## src/rtl/regfile_pkg.sv

```systemverilog
// Shared defaults, arbitration mode codes and a decode helper for the register-file write path.
// Pure definitions: no latency and no flow control of its own.
package regfile_pkg;

    localparam int NUM_REGS_DEF = 16;
    localparam int ADDR_W_DEF   = $clog2(NUM_REGS_DEF);
    localparam int DATA_W_DEF   = 16;
    localparam int NUM_CH_DEF   = 2;

    localparam int ARB_FIXED = 0;
    localparam int ARB_RR    = 1;

    localparam int COLL_W = 8;

    function automatic logic [NUM_REGS_DEF-1:0] onehot(input logic [ADDR_W_DEF-1:0] a);
        logic [NUM_REGS_DEF-1:0] r;
        r    = '0;
        r[a] = 1'b1;
        return r;
    endfunction

endpackage

```

## src/rtl/reg_onehot_dec.sv

```systemverilog
// Address to one-hot wordline decoder with enable; all zeros when disabled.
// Purely combinational; no backpressure.
module reg_onehot_dec #(
    parameter int ADDR_W = 4
) (
    input  logic                 en_i,
    input  logic [ADDR_W-1:0]    addr_i,
    output logic [2**ADDR_W-1:0] onehot_o
);

    always_comb begin
        onehot_o = '0;
        if (en_i) begin
            onehot_o[addr_i] = 1'b1;
        end
    end

endmodule

```

## src/rtl/regfile_write_arb.sv

```systemverilog
// Registered multi-channel register-file write front-end with same-address combining.
// One buffer per channel, one commit per cycle (wordline two edges after accept); a full channel stalls until granted.
module regfile_write_arb
    import regfile_pkg::*;
#(
    parameter int NUM_REGS    = NUM_REGS_DEF,
    parameter int DATA_W      = DATA_W_DEF,
    parameter int NUM_CH      = NUM_CH_DEF,
    parameter int ARB_MODE    = ARB_FIXED,
    parameter int ZERO_REG_EN = 1,
    localparam int ADDR_W     = $clog2(NUM_REGS)
) (
    input  logic                     clk,
    input  logic                     rst,
    input  logic [NUM_CH-1:0]        wr_valid,
    output logic [NUM_CH-1:0]        wr_ready,
    input  logic [NUM_CH*ADDR_W-1:0] wr_addr,
    input  logic [NUM_CH*DATA_W-1:0] wr_data,
    output logic [NUM_REGS-1:0]      wordline,
    output logic [DATA_W-1:0]        wdata,
    output logic                     commit,
    output logic [NUM_REGS-1:0]      pending,
    output logic [COLL_W-1:0]        coll_cnt
);

    localparam int PTR_W = (NUM_CH > 1) ? $clog2(NUM_CH) : 1;

    logic [NUM_CH-1:0] buf_v_q, buf_v_d;
    logic [ADDR_W-1:0] buf_addr_q [NUM_CH];
    logic [ADDR_W-1:0] buf_addr_d [NUM_CH];
    logic [DATA_W-1:0] buf_data_q [NUM_CH];
    logic [DATA_W-1:0] buf_data_d [NUM_CH];

    logic [PTR_W-1:0]    ptr_q, ptr_d;
    logic [NUM_REGS-1:0] wordline_q, wordline_d;
    logic [DATA_W-1:0]   wdata_q, wdata_d;
    logic                commit_q, commit_d;
    logic [COLL_W-1:0]   coll_q, coll_d;

    logic              any_grant;
    logic [PTR_W-1:0]  win_idx;
    logic [PTR_W-1:0]  rr_idx;
    logic [ADDR_W-1:0] win_addr;
    logic [DATA_W-1:0] win_data;
    logic [NUM_CH-1:0] grant, retire, accept;
    logic [2:0]        n_extra;
    logic [COLL_W:0]   coll_sum;
    logic              wl_en;

    // Later iterations override earlier ones, so the loop order sets the priority.
    always_comb begin
        any_grant = |buf_v_q;
        win_idx   = '0;
        rr_idx    = '0;
        if (ARB_MODE == ARB_RR) begin
            for (int k = NUM_CH - 1; k >= 0; k--) begin
                rr_idx = PTR_W'((int'(ptr_q) + k) % NUM_CH);
                if (buf_v_q[rr_idx]) begin
                    win_idx = rr_idx;
                end
            end
        end else begin
            for (int i = 0; i < NUM_CH; i++) begin
                if (buf_v_q[i]) begin
                    win_idx = PTR_W'(i);
                end
            end
        end
    end

    assign win_addr = buf_addr_q[win_idx];
    assign win_data = buf_data_q[win_idx];

    // Every valid buffer aimed at the winner's register retires with it; only W's data lands.
    always_comb begin
        grant   = '0;
        retire  = '0;
        n_extra = '0;
        if (any_grant) begin
            grant[win_idx] = 1'b1;
        end
        for (int i = 0; i < NUM_CH; i++) begin
            if (any_grant && buf_v_q[i] && (buf_addr_q[i] == win_addr)) begin
                retire[i] = 1'b1;
                if (!grant[i]) begin
                    n_extra = n_extra + 3'd1;
                end
            end
        end
    end

    assign wr_ready = {NUM_CH{~rst}} & (~buf_v_q | grant);
    assign accept   = wr_valid & wr_ready;

    always_comb begin
        buf_v_d    = buf_v_q & ~retire;
        buf_addr_d = buf_addr_q;
        buf_data_d = buf_data_q;
        for (int i = 0; i < NUM_CH; i++) begin
            if (accept[i]) begin
                buf_v_d[i]    = 1'b1;
                buf_addr_d[i] = wr_addr[i*ADDR_W +: ADDR_W];
                buf_data_d[i] = wr_data[i*DATA_W +: DATA_W];
            end
        end
    end

    always_comb begin
        ptr_d = ptr_q;
        if ((ARB_MODE == ARB_RR) && any_grant) begin
            ptr_d = (win_idx == PTR_W'(NUM_CH - 1)) ? '0 : win_idx + PTR_W'(1);
        end
    end

    assign coll_sum = {1'b0, coll_q} + {{(COLL_W-2){1'b0}}, n_extra};
    assign coll_d   = coll_sum[COLL_W] ? {COLL_W{1'b1}} : coll_sum[COLL_W-1:0];

    assign wl_en    = any_grant && !((ZERO_REG_EN != 0) && (win_addr == '0));
    assign commit_d = any_grant;
    assign wdata_d  = any_grant ? win_data : wdata_q;

    reg_onehot_dec #(
        .ADDR_W (ADDR_W)
    ) u_dec (
        .en_i     (wl_en),
        .addr_i   (win_addr),
        .onehot_o (wordline_d)
    );

    always_comb begin
        pending = '0;
        if (!rst) begin
            for (int i = 0; i < NUM_CH; i++) begin
                if (buf_v_q[i]) begin
                    pending[buf_addr_q[i]] = 1'b1;
                end
            end
        end
    end

    always_ff @(posedge clk) begin
        if (rst) begin
            buf_v_q    <= '0;
            ptr_q      <= '0;
            wordline_q <= '0;
            wdata_q    <= '0;
            commit_q   <= 1'b0;
            coll_q     <= '0;
        end else begin
            buf_v_q    <= buf_v_d;
            ptr_q      <= ptr_d;
            wordline_q <= wordline_d;
            wdata_q    <= wdata_d;
            commit_q   <= commit_d;
            coll_q     <= coll_d;
        end
    end

    // Payload is qualified by buf_v_q, so it needs no reset.
    always_ff @(posedge clk) begin
        buf_addr_q <= buf_addr_d;
        buf_data_q <= buf_data_d;
    end

    assign wordline = wordline_q;
    assign wdata    = wdata_q;
    assign commit   = commit_q;
    assign coll_cnt = coll_q;

endmodule

```

## config.mk

```make
export PLATFORM = ihp-sg13g2
export DESIGN_NAME = regfile_write_arb
export DESIGN_NICKNAME = d
export VERILOG_FILES = /design/src/rtl/regfile_pkg.sv /design/src/rtl/reg_onehot_dec.sv /design/src/rtl/regfile_write_arb.sv
export SDC_FILE = /design/constraint.sdc
export NUM_CORES = 1
export LEC_CHECK = 0
export BUFFER_PORTS_ARGS = -buffer_cell sg13g2_buf_2
export CAP_MARGIN = 40
export CELL_PAD_IN_SITES_DETAIL_PLACEMENT = 0
export CELL_PAD_IN_SITES_GLOBAL_PLACEMENT = 1
export CORE_MARGIN = 20
export CORE_UTILIZATION = 39
export DETAILED_ROUTE_END_ITERATION = 8
export PLACE_DENSITY_LB_ADDON = 0.1
export SETUP_SLACK_MARGIN = 0.3
export SLEW_MARGIN = 10
export SYNTH_ARGS = -nofsm -noshare
export SYNTH_HDL_FRONTEND = slang
export SYNTH_SLANG_ARGS = --single-unit
```

## constraint.sdc

```tcl
create_clock -name clk -period 0.9 [get_ports clk]
set_input_delay 0.045 -clock clk [delete_from_list [all_inputs] [get_ports clk]]
set_output_delay 0.045 -clock clk [all_outputs]
set_load 0.05 [all_outputs]
```

## ihp-sg13g2_excerpts/config.mk

```make
# From ihp-sg13g2/config.mk (excerpt)
# The design's config.mk overrides what is set with ?=.
export DONT_USE_CELLS += \
sg13g2_lgcp_1 \
sg13g2_sighold \
sg13g2_slgcp_1 \
sg13g2_dfrbp_2
export IO_PLACER_V ?= Metal2
export IO_PLACER_H ?= Metal3
export MIN_ROUTING_LAYER    ?= Metal2
export MAX_ROUTING_LAYER    ?= Metal5
```

## ihp-sg13g2_excerpts/tech.lef

```lef
# From ihp-sg13g2/lef/sg13g2_tech.lef (excerpt)
LAYER Metal1
  TYPE ROUTING ;
  DIRECTION HORIZONTAL ;
  PITCH 0.42 ;
  WIDTH 0.16 ;
END Metal1
LAYER Metal2
  TYPE ROUTING ;
  DIRECTION VERTICAL ;
  PITCH 0.48 ;
  WIDTH 0.20 ;
END Metal2
LAYER Metal3
  TYPE ROUTING ;
  DIRECTION HORIZONTAL ;
  PITCH 0.42 ;
  WIDTH 0.20 ;
END Metal3
LAYER Metal4
  TYPE ROUTING ;
  DIRECTION VERTICAL ;
  PITCH 0.48 ;
  WIDTH 0.20 ;
END Metal4
LAYER Metal5
  TYPE ROUTING ;
  DIRECTION HORIZONTAL ;
  PITCH 0.42 ;
  WIDTH 0.20 ;
END Metal5
# From ihp-sg13g2/lef/sg13g2_stdcell.lef (excerpt)
SITE CoreSite
  CLASS CORE ;
  SIZE 0.48 BY 3.78 ;
END CoreSite
```

## ihp-sg13g2_excerpts/setRC.tcl

```tcl
# From ihp-sg13g2/setRC.tcl (excerpt)
# kohm/um and pF/um, for estimates until the routed wires are extracted.
set_layer_rc -layer Metal2 -resistance 2.53519E-03 -capacitance 1.69121E-04
set_layer_rc -layer Metal3 -resistance 1.54329E-03 -capacitance 1.82832E-04
set_layer_rc -layer Metal4 -resistance 6.31424E-04 -capacitance 1.66454E-04
set_layer_rc -layer Metal5 -resistance 6.84051E-04 -capacitance 8.57431E-05
set_wire_rc -signal -resistance 2.07259E-03 -capacitance 1.73072E-04
set_wire_rc -clock -resistance 2.48603E-03 -capacitance 1.44812E-04
```

## ihp-sg13g2_excerpts/cells.lib

```liberty
/* An excerpt, not the whole library; the values are those that the flow read. It holds, for a
   selection of cell families, the type with the most instances after synthesis (run 1). Some cells
   of the worst setup path after synthesis (run 1) are included. Some of that path's arcs have their
   delay table, with only the index points near the path's slews and loads. Of an arc's conditions,
   only those that set its delay on the path are kept. Other cells, attributes and tables are
   omitted. */
/* ihp-sg13g2/lib/sg13g2_stdcell_typ_1p20V_25C.lib */
library (sg13g2_stdcell_typ_1p20V_25C) {
  delay_model : table_lookup;
  capacitive_load_unit (1,pf);
  leakage_power_unit : "1pW";
  time_unit : "1ns";
  voltage_unit : "1V";
  input_threshold_pct_fall : 50;
  input_threshold_pct_rise : 50;
  nom_temperature : 25;
  nom_voltage : 1.2;
  output_threshold_pct_fall : 50;
  output_threshold_pct_rise : 50;
  slew_lower_threshold_pct_fall : 20;
  slew_lower_threshold_pct_rise : 20;
  slew_upper_threshold_pct_fall : 80;
  slew_upper_threshold_pct_rise : 80;
  operating_conditions (sg13g2_stdcell_typ_1p20V_25C) {
    process : 1;
    temperature : 25;
    voltage : 1.2;
  }
  lu_table_template (TIMING_DELAY_7x7ds1) {
    variable_1 : input_net_transition;
    variable_2 : total_output_net_capacitance;
  }
  cell (sg13g2_a21oi_1) {
    area : 9.072;
    cell_leakage_power : 114.477;
    pin (Y) {
      direction : "output";
      function : "!((A1*A2)+B1)";
      max_capacitance : 0.3;
      timing () {
        related_pin : "A1";
        timing_sense : negative_unate;
        timing_type : combinational;
        cell_rise (TIMING_DELAY_7x7ds1) {
          index_1 ("0.0186, 0.0966");
          index_2 ("0.039, 0.0648, 0.108");
          values ( \
            "0.268736, 0.417645, 0.666346", \
            "0.301619, 0.450773, 0.700058" \
          );
        }
      }
    }
    pin (A1) {
      direction : "input";
      capacitance : 0.00301392;
    }
    pin (A2) {
      direction : "input";
      capacitance : 0.00304949;
    }
    pin (B1) {
      direction : "input";
      capacitance : 0.00287829;
    }
  }
  cell (sg13g2_buf_2) {
    area : 9.072;
    pin (X) {
      direction : "output";
      function : "A";
      max_capacitance : 0.6;
      timing () {
        related_pin : "A";
        timing_sense : positive_unate;
        timing_type : combinational;
        cell_fall (TIMING_DELAY_7x7ds1) {
          index_1 ("0.0186, 0.0966");
          index_2 ("0.001, 0.0468");
          values ( \
            "0.0610477, 0.122568", \
            "0.0973287, 0.160149" \
          );
        }
      }
    }
    pin (A) {
      direction : "input";
      capacitance : 0.00261926;
    }
  }
  cell (sg13g2_buf_4) {
    area : 14.5152;
    pin (X) {
      direction : "output";
      function : "A";
      max_capacitance : 1.2;
      timing () {
        related_pin : "A";
        timing_sense : positive_unate;
        timing_type : combinational;
        cell_fall (TIMING_DELAY_7x7ds1) {
          index_1 ("0.0186, 0.0966, 0.174");
          index_2 ("0.001, 0.0936");
          values ( \
            "0.0624446, 0.126646", \
            "0.0998451, 0.165055", \
            "0.124525, 0.191821" \
          );
        }
      }
    }
    pin (A) {
      direction : "input";
      capacitance : 0.00370215;
    }
  }
  cell (sg13g2_dfrbpq_1) {
    area : 48.9888;
    cell_leakage_power : 510.516;
    pin (Q) {
      direction : "output";
      function : "IQ";
      max_capacitance : 0.3;
      timing () {
        related_pin : "CLK";
        timing_sense : non_unate;
        timing_type : rising_edge;
        cell_fall (TIMING_DELAY_7x7ds1) {
          index_1 ("0.0186, 0.0966");
          index_2 ("0.001, 0.0234");
          values ( \
            "0.154285, 0.209118", \
            "0.191894, 0.246853" \
          );
        }
      }
    }
    pin (CLK) {
      direction : "input";
      capacitance : 0.00276968;
    }
    pin (D) {
      direction : "input";
      capacitance : 0.00141962;
    }
    pin (RESET_B) {
      direction : "input";
      capacitance : 0.00508666;
    }
    ff (IQ,IQN) {
      clear : "RESET_B'";
      clocked_on : "CLK";
      next_state : "D";
    }
  }
  cell (sg13g2_mux2_1) {
    area : 18.144;
    cell_leakage_power : 246.339;
    pin (X) {
      direction : "output";
      function : "(!S*A0)+(S*A1)";
      max_capacitance : 0.3;
      timing () {
        related_pin : "S";
        timing_sense : negative_unate;
        timing_type : combinational;
        when : "(A0 * !A1)";
        cell_rise (TIMING_DELAY_7x7ds1) {
          index_1 ("0.0186, 0.0966");
          index_2 ("0.001, 0.0234");
          values ( \
            "0.115562, 0.184804", \
            "0.148863, 0.218209" \
          );
        }
      }
    }
    pin (A0) {
      direction : "input";
      capacitance : 0.00278055;
    }
    pin (A1) {
      direction : "input";
      capacitance : 0.00288461;
    }
    pin (S) {
      direction : "input";
      capacitance : 0.00505031;
    }
  }
  cell (sg13g2_nand2_1) {
    area : 7.2576;
    cell_leakage_power : 81.2456;
    pin (Y) {
      direction : "output";
      function : "!(A*B)";
      max_capacitance : 0.3;
      timing () {
        related_pin : "B";
        timing_sense : negative_unate;
        timing_type : combinational;
        cell_fall (TIMING_DELAY_7x7ds1) {
          index_1 ("0.3294, 0.6408, 1.263");
          index_2 ("0.001, 0.0234, 0.039");
          values ( \
            "0.0923331, 0.247586, 0.323694", \
            "0.116725, 0.327295, 0.421046", \
            "0.151386, 0.445147, 0.56843" \
          );
        }
      }
    }
    pin (A) {
      direction : "input";
      capacitance : 0.00288593;
    }
    pin (B) {
      direction : "input";
      capacitance : 0.00297812;
    }
  }
  cell (sg13g2_nor2_1) {
    area : 7.2576;
    cell_leakage_power : 82.9235;
    pin (Y) {
      direction : "output";
      function : "!(A+B)";
      max_capacitance : 0.3;
    }
    pin (A) {
      direction : "input";
      capacitance : 0.00304068;
    }
    pin (B) {
      direction : "input";
      capacitance : 0.00291906;
    }
  }
}
```

# == Cells and area after synthesis (run 1), for the excerpt's cell types ==
# synth_cell_usage
cell_type,count,area_um2
dfrbpq_1,83,4066.1
mux2_1,57,1034.2
nor2_1,38,275.8
nand2_1,37,268.5
a21oi_1,29,263.1
buf_2,5,45.4
buf_4,3,43.5
other types (21),93,932.0
all cells,345,6928.6

# == Slew, load and delay along the worst setup path after synthesis (run 1) ==
# No wires, ideal clock.
# synth_launch
path_type,flip-flop to flip-flop
launch_clock_arrival_ns,0.0000
# synth_arcs
cell_type,arc,edges,input_transition_ns,fanout,load_cap_pF,cell_delay_ns
dfrbpq_1,CLK to Q,rise to fall,0.0000,3,0.0082,0.1630
buf_2,A to X,fall to fall,0.0352,10,0.0280,0.1052
a21oi_1,A1 to Y,fall to rise,0.0551,2,0.0531,0.3655
nand2_1,B to Y,rise to fall,0.4579,2,0.0071,0.1508
buf_4,A to X,fall to fall,0.1055,10,0.0500,0.1374
mux2_1,S to X,fall to rise,0.0541,1,0.0014,0.1320
# synth_path_end
t_arrival_ns,1.0539
required_time_ns,0.7810
setup_slack_ns,-0.2729

==> results of run 1 <==
==> what timing repair did <==
action / 4_1_cts / 5_1_grt
setup buffers: 28 / 12
endpoints found under the hold margin: 41 / 0
hold buffers: 41 / 0
pin swaps: 40 / 24
setup endpoints to repair: 120 / 120
resized for setup: 185 / 27
==> through the flow <==
stage / worst slack, ps / std cells / instance area, um2 / utilization
floorplan: -66.0 / 427 / 7770 / -
global placement: -67.4 / 563 / 8860 / 0.518
detailed placement: -87.9 / 563 / 8860 / 0.518
CTS: -323 / 664 / 11400 / 0.670
global route: -383 / 676 / 11700 / 0.682
finish: -311 / 676 / 11700 / 0.682
==> placed cells by master (no fill, tap or decap), types with 6 or more instances in the layout <==
| cell type | instances |
|---|---|
| nor3_2 | 6 |
| and2_1 | 7 |
| buf_8 | 91 |
| buf_1 | 53 |
| mux2_1 | 57 |
| dlygate4sd3_1 | 41 |
| nor2_1 | 15 |
| a22oi_1 | 16 |
| inv_1 | 20 |
| nand3_1 | 6 |
| tiehi | 83 |
| nor2_2 | 24 |
| buf_2 | 63 |
| a21oi_2 | 10 |
| dfrbpq_2 | 43 |
| a21oi_1 | 19 |
| nand2_1 | 32 |
| dfrbpq_1 | 40 |
==> critical path, delay by kind of cell, from the launching register on <==
kind	cells	cell delay (ps)
buffers and inverters	3	260
flip-flops	1	190
AND/OR/NAND/NOR	3	270
AO/OA/AOI/OAI	1	110
==> cell type report <==
type,count,area [um2],share of cell area
Clock buffer,19,406,0.0349
Clock inverter,13,70.8,0.00607
Inverter,9,56.2,0.00483
Multi-Input combinational cell,234,2830,0.243
Sequential cell,83,4140,0.356
Tie cell,84,610,0.0523
Timing Repair Buffer,234,3530,0.303
==> layer usage <==
layer	vias up	GRT usage	wire (um)
Metal5	-	0	0
Metal4	0	0	177
Metal3	40	0.106	6310
Metal2	1411	0.190	9050
Metal1	1829	-	-
==> state kept, by name (all words and copies together), names as in the netlist <==
register    cells
wordline       16
buf_data_q     32
buf_v_q         2
coll_cnt        8
commit          1
buf_addr_q      8
wdata          16
==> worst max-delay path by stage <==
stage,start,to,slack [ps],cells past startpoint
after floorplan,coll_cnt[1],coll_cnt[5],-70,4
after global placement,buf_addr_q[2],coll_cnt[5],-70,5
after detailed placement,buf_addr_q[2],coll_cnt[2],-90,5
after CTS,buf_addr_q[4],pending[6],-320,6
after global routing,buf_addr_q[4],pending[6],-380,6
final,buf_addr_q[4],pending[5],-310,7
==> power groups by stage <==
stage	Combinational (mW)	Sequential, mW	Clock (mW)
4_1_cts	1.53	5.58	2.52
2_1_floorplan	0.642	5.71	0
3_5_place_dp	1.10	5.59	0
3_3_place_gp	1.09	5.58	0
5_1_grt	1.71	5.60	2.66
6_report	1.59	5.58	2.44
==> cell families (layout without fill, tap and decap cells) <==
logic type,after synthesis,in the layout
flip-flops,83,83
AND/OR/NAND/NOR,121,121
buffers and inverters,26,275
AO/OA/AOI/OAI,52,52
XOR/XNOR,4,4
multiplexers,57,57
other,2,84
==> flow_summary.toml, run 1 <==
[clocking]
cts_tree = "built"
insertion_delay_ps = 340
htree_levels = 4
cts_buffers = 17
clkTransAtPathRegs_ps = 40
cts_root_buffer = "buf_4"
clockBufferDepth = 2
clock_sinks = 83

[worst_setup_path]
cp-end-kind = "output port"
crit_fanout = 4
rr_worst_depth = 8
regToRegEndpoint = "buf_data_q[30]"
cp-start-kind = "register"
crit_chain = "buf_2 -> buf_8 -> nand2_2 -> nor2_2 -> a22oi_1 -> nor2_2 -> buf_8"
crit_type = "reg -> out"
slowest_delay_ps = 190
worstPathRequired_ps = 850
slowest_stage = "dfrbpq_2"
r2r-start = "buf_v_q[0]"
worstPathArrival_ps = 1170
ff2ff_setup_slack_ps = -190

[synth]
synth_area_um2 = 6930
synthMuxAreaShare = 0.149
synth_common_cells = "dfrbpq_1, mux2_1, nor2_1, nand2_1, a21oi_1"
synth_area_leaders = "dfrbpq_1, mux2_1, nor2_1"
synth_top_area_frac = 0.587
ys_ff_latch = 83
synth_cell_type_count = 28
post-synth-top-area-cell = "dfrbpq_1"
synthCells = 345
synth_seq_area_share = 0.587
synth-xor-area-share = 0.00838
synth.most_common_cell = "dfrbpq_1"
synth-simple-area-share = 0.147
synth_comb_area_leader = "multiplexers"
ys_warn_count = 1
syn_avg_cell_area_um2 = 20.1
synth_compound_area_frac = 0.0745
synthFlopType = "dfrbpq_1"

[status]
run_status = "complete, but fails checks"
violations = "fanout limit, setup timing"

[finish]
layout-drive-gt1-share = 0.383
diodes = 0
syn_to_final_growth_pct = 68.1
nFillCells = 794
finalNetCount = 707

[global_route]
grt_pass1_vias = 3558
track_usage = 0.0715
overflow = 0
grt_max_degree = 17
grt_pass1_wl_um = 24100
antenna_found_initial = 0

[power_and_ir_drop]
power_mw = 9.61
pwr_density_cell_nw_per_um2 = 825
vdd_drop_max_mv = 12.7
power.internal_mw = 7.73
clkPwrFrac = 0.254
comb_power_share = 0.166
p_leak_nw = 460
switchingPower_mw = 1.88
switching_share = 0.196
power_frac_seq = 0.580

[timing]
period_needed_ps = 1210
period_share = 1.35
drv_fanout = 1
slew_headroom = 0.911
timing.hold.ws_ps = 28.8
hold_viol_final = 0
worstMarginPinSlew_ps = 222
rsz0062_at_grt = "yes"
skew_ps = 3.46
setup_slack_ps = -311
fmax_ghz = 0.825
slew_viol_final = 0
setup_tns_ps = -10200
setup_viol = 68

[detailed_routing]
ant_nets = 0
drc = 0
viasPerCell = 4.85
wl_um = 15500
drt-wirelength-per-cell_um = 23.0
vias = 3280
first_pass_iters = 4
drt-initial-drc-count = 130

[flow_run]
maxCapViolations = 0

[floorplanning]
num_rows = 34
core-area_um2 = 17100
die_h_um = 173
tapCellCount = 0
initial_core_util = 0.406
die_area_um2 = 30000
die_w_um = 173
ios = 103

[min_path]
hold_end = "buf_data_q[8]"
whs_path_depth = 3
hold_class = "in -> reg"
min-delay-start = "wr_valid[1]"

[placed_design]
port_buffers = 102
dpl.hpwl_um = 11400
gp_congestion = 0.527
(Power assumes the default switching activity.)
==> inputs of run 2 (changes only) <==
--- a/config.mk
+++ b/config.mk
@@ -13,6 +13,7 @@
 export CORE_UTILIZATION = 39
 export DETAILED_ROUTE_END_ITERATION = 8
 export PLACE_DENSITY_LB_ADDON = 0.1
+export RECOVER_POWER = 50
 export SETUP_SLACK_MARGIN = 0.3
 export SLEW_MARGIN = 10
 export SYNTH_ARGS = -nofsm -noshare
==> flow_summary.toml, run 2 (synthesis results as in run 1) <==
[status]
run_status = "complete, but fails checks"
violations = "fanout limit, setup timing"

[timing]
worstMarginPinSlew_ps = 268
timing.hold.ws_ps = 60.3
skew_ps = 4.67
setup_slack_ps = -315
rsz0062_at_grt = "yes"
slew_viol_final = 0
slew_headroom = 0.893
period_share = 1.35
setup_viol = 68
fmax_ghz = 0.823
drv_fanout = 1
hold_viol_final = 0
period_needed_ps = 1220

[detailed_routing]
drc = 0
first_pass_iters = 4
metal3WireLength_um = 6370
wl_metal2_um = 9000
ant_nets = 0
drt-initial-drc-count = 121
dr_wl_metal4_um = 174
drt-wirelength-per-cell_um = 23.0
viasPerCell = 4.87
wl_um = 15500
vias = 3293

[clocking]
cts_root_buffer = "buf_4"
clock_sinks = 83
insertion_delay_ps = 340
htree_levels = 4
clockBufferDepth = 2
clkTransAtPathRegs_ps = 40
cts_tree = "built"
cts_buffers = 17

[global_route]
grt_pass1_vias = 3558
track_usage = 0.0715
grt_max_degree = 17
grtUsagemetal3 = 0.106
grt_pass1_wl_um = 24100
grtUsagemetal4 = 0
antenna_found_initial = 0
overflow = 0
busiest_layer = "Metal2"
grt_use_metal2 = 0.190

[worst_setup_path]
cp-end-kind = "output port"
cp.depth = 7
slowest_stage = "dfrbpq_2"
worstPathRequired_ps = 850
crit_type = "reg -> out"
worstPathArrival_ps = 1170
crit_fanout = 4
slowest_delay_ps = 190
crit_chain = "buf_2 -> buf_8 -> nand2_2 -> nor2_2 -> a22oi_1 -> nor2_2 -> buf_8"
crit_buf_inv = 3
cp_top_family = "simple AND/OR/NAND/NOR gates"
cp-start-kind = "register"
rr_worst_depth = 8

[floorplanning]
core-area_um2 = 17100
ios = 103
tapCellCount = 0
die_w_um = 173
die_area_um2 = 30000
num_rows = 34
initial_core_util = 0.406
die_h_um = 173

[placed_design]
gp_congestion = 0.527
port_buffers = 102
placedCellCount = 563
dpl.hpwl_um = 11400

[finish]
final_cells = 676
layout-drive-gt1-share = 0.359
largest_register_ffs = 32
layout_commonest_cell = "tiehi"
finalNetCount = 707
final_cell_mix = "tiehi, buf_8, buf_1, buf_2, mux2_1"
syn_to_final_growth_pct = 65.4
top_register = "buf_data_q"
diodes = 0

[flow_run]
maxCapViolations = 0

[power_and_ir_drop]
pwr_density_cell_nw_per_um2 = 836
vdd_drop_max_mv = 12.7
p_leak_nw = 462

[min_path]
hold_class = "in -> reg"
whs_path_depth = 3
## run 2: cell types whose count changed in the layout (fill, tap and decap cells not counted)
cell / before / now
buf_1: 53 / 68
nor2b_2: 5 / 4
buf_8: 91 / 80
nor2b_1: 2 / 3
buf_2: 63 / 59
## run 2: worst min-delay path, delay by kind of cell
kind,cells,cell delay (ps)
buf+inv,1,60
mux,1,140
simple gates,1,120
## run 2: through the flow
stage	power [mW]	cell area, um2	util	setup WS, ps	setup TNS (ps)
6_report	9.59	11500	0.671	-315	-10230
2_1_floorplan	6.35	7770	-	-66.0	-1220
5_1_grt	9.95	11500	0.671	-383	-14550
3_5_place_dp	6.69	8860	0.518	-87.9	-1550
4_1_cts	9.62	11400	0.670	-323	-8210
3_3_place_gp	6.67	8860	0.518	-67.4	-1120
## run 2: path summary, 6_finish.rpt
path / from / end / slack, ps
setup reg to reg: buf_v_q[0] / buf_data_q[30] / -200
hold reg to reg: buf_data_q[7] / wdata[7] / 300
hold / removal: wr_valid[1] / buf_data_q[8] / 60
setup / recovery: buf_addr_q[4] / pending[5] / -320
## run 2: cell type report
type	instances	area (um2)
tie cells	84	610
flip-flops and latches	83	4140
multi-input cells	234	2830
clock inverters	13	70.8
fillers	816	5630
repair buffers	234	3340
clock buffers	19	406
inverters	9	56.2
## run 2: per-layer routing
layer   part of all wire  vias up
Metal4             0.011        0
Metal2              0.58     1425
Metal3              0.41       39
Metal1                 -     1829
Metal5                 0        -
## run 2: power by group
| part | switching (mW) | internal [mW] |
|---|---|---|
| sequential | 0.144 | 5.43 |
| combinational | 0.703 | 0.863 |
| clock | 1.03 | 1.41 |
## run 2: what timing repair did
item | CTS | global route
endpoints found under the hold margin | 41 | 0
hold buffers | 41 | 0
setup buffers | 28 | 12
gates resized for setup | 185 | 27
endpoints found under the setup margin | 120 | 120
pin swaps | 40 | 24
==> inputs of run 3 (changes only) <==
--- a/config.mk
+++ b/config.mk
@@ -12,6 +12,7 @@
 export CORE_MARGIN = 20
 export CORE_UTILIZATION = 39
 export DETAILED_ROUTE_END_ITERATION = 8
+export HOLD_SLACK_MARGIN = 0.08
 export PLACE_DENSITY_LB_ADDON = 0.1
 export RECOVER_POWER = 50
 export SETUP_SLACK_MARGIN = 0.3
==> flow_summary.toml, run 3 (synthesis results as in run 1) <==
[power_and_ir_drop]
vdd_drop_max_mv = 12.7
clkPwrFrac = 0.255
power_frac_seq = 0.581
switching_share = 0.196
comb_power_share = 0.164
pwr_density_cell_nw_per_um2 = 833
switchingPower_mw = 1.88
p_leak_nw = 460
power.internal_mw = 7.71

[worst_setup_path]
worstPathRequired_ps = 850
cp.depth = 7
cp-end-kind = "output port"
cp_top_family = "simple AND/OR/NAND/NOR gates"
ff2ff_setup_slack_ps = -200
cp-start-kind = "register"
crit_chain = "buf_2 -> buf_8 -> nand2_2 -> nor2_2 -> a22oi_1 -> nor2_2 -> buf_8"
r2r-start = "buf_v_q[0]"
regToRegEndpoint = "buf_data_q[30]"
crit_type = "reg -> out"
rr_worst_depth = 8
crit_buf_inv = 3
slowest_stage = "dfrbpq_2"
crit_fanout = 4
slowest_delay_ps = 190
worstPathArrival_ps = 1170

[placed_design]
gp_congestion = 0.527
port_buffers = 102
dpl.hpwl_um = 11400

[status]
run_status = "complete, but fails checks"
violations = "fanout limit, setup timing"

[floorplanning]
ios = 103
die_area_um2 = 30000
core-area_um2 = 17100
initial_core_util = 0.406
die_h_um = 173
die_w_um = 173
tapCellCount = 0
num_rows = 34

[clocking]
clkTransAtPathRegs_ps = 40
insertion_delay_ps = 340
clockBufferDepth = 2
htree_levels = 4
cts_hold_buf = 43
cts_tree = "built"
cts_root_buffer = "buf_4"
cts_buffers = 17
clock_sinks = 83

[min_path]
whs_path_depth = 3
hold_class = "in -> reg"
hold_end = "buf_data_q[8]"
min-delay-start = "wr_valid[1]"

[finish]
top_register = "buf_data_q"
largest_register_ffs = 32
final_cell_mix = "tiehi, buf_8, buf_1, buf_2, mux2_1"
utilization = 0.674
diodes = 0
syn_to_final_growth_pct = 66.2
finalNetCount = 710
layout_commonest_cell = "tiehi"
nFillCells = 808
layout-drive-gt1-share = 0.361

[timing]
slew_viol_final = 0
slew_headroom = 0.892
setup_viol = 68
setup_slack_ps = -315
rsz0062_at_grt = "yes"
period_needed_ps = 1220
worstMarginPinSlew_ps = 271
drv_fanout = 1
skew_ps = 4.67
timing.hold.ws_ps = 60.5
hold_viol_final = 0
fmax_ghz = 0.823
setup_tns_ps = -10330
period_share = 1.35

[detailed_routing]
first_pass_iters = 4
wl_um = 15600
drt-wirelength-per-cell_um = 23.0
vias = 3285
drt-initial-drc-count = 128
ant_nets = 0
drc = 0
viasPerCell = 4.84

[global_route]
overflow = 0
grt_max_degree = 17
grt_pass1_wl_um = 24200
track_usage = 0.0717
grt_pass1_vias = 3569
antenna_found_initial = 0

[flow_run]
maxCapViolations = 0
==> run 3: changes by cell type in the layout (fill, tap and decap cells not counted), sizes merged <==
cell | previous run | this run
buf | 212 | 213
dlygate4sd3 | 41 | 43
==> run 3: area by class of cell <==
class                      count  area (um2)  area share
sequential                    83        4140       0.360
timing repair buffer         237        3400       0.295
multi-input combinational    234        2830       0.246
tie                           84         610      0.0529
clock buffer                  19         406      0.0353
clock inverter                13        70.8     0.00614
inverter                       9        56.2     0.00488
==> run 3: how the worst max path moves through the flow <==
stage                  startpoint           to  slack (ps)
global route        buf_addr_q[4]   pending[6]        -380
detailed placement  buf_addr_q[2]  coll_cnt[2]         -90
CTS                 buf_addr_q[4]   pending[6]        -320
global placement    buf_addr_q[2]  coll_cnt[5]         -70
finish              buf_addr_q[4]   pending[5]        -320
floorplan             coll_cnt[1]  coll_cnt[5]         -70
==> run 3: timing repair <==
item / CTS / global route
gates cloned: 0 / 0
setup endpoints to repair: 120 / 120
endpoints found under the hold margin: 45 / 3
setup buffers: 28 / 13
gates resized for setup: 185 / 28
pin swaps: 40 / 24
==> run 3: tightest hold or removal path, cell delays in order <==
cell	delay, ps
buf_2	60
nor2b_1	120
mux2_1	140
==> run 3: power by group through the flow <==
stage | Combinational [mW] | Sequential [mW] | Clock (mW)
global placement | 1.09 | 5.58 | 0
floorplan | 0.642 | 5.71 | 0
detailed placement | 1.10 | 5.59 | 0
finish | 1.57 | 5.58 | 2.44
global route | 1.69 | 5.60 | 2.66
CTS | 1.54 | 5.58 | 2.52
==> run 3: metrics by stage <==
stage	cell area, um2	worst slack, ps	total power, mW	instances
2_1_floorplan	7770	-66.0	6.35	427
3_3_place_gp	8860	-67.4	6.67	563
3_5_place_dp	8860	-87.9	6.69	563
4_1_cts	11500	-323	9.63	666
5_1_grt	11500	-383	9.96	679
6_report	11500	-315	9.59	679
==> run 3: layer usage <==
layer   track usage  share of wire  up-vias  wire [um]
Metal1            -              -     1834          -
Metal2        0.191           0.58     1420       9080
Metal3        0.106           0.41       31       6360
Metal4            0          0.010        0        162
Metal5            0              0        -          0
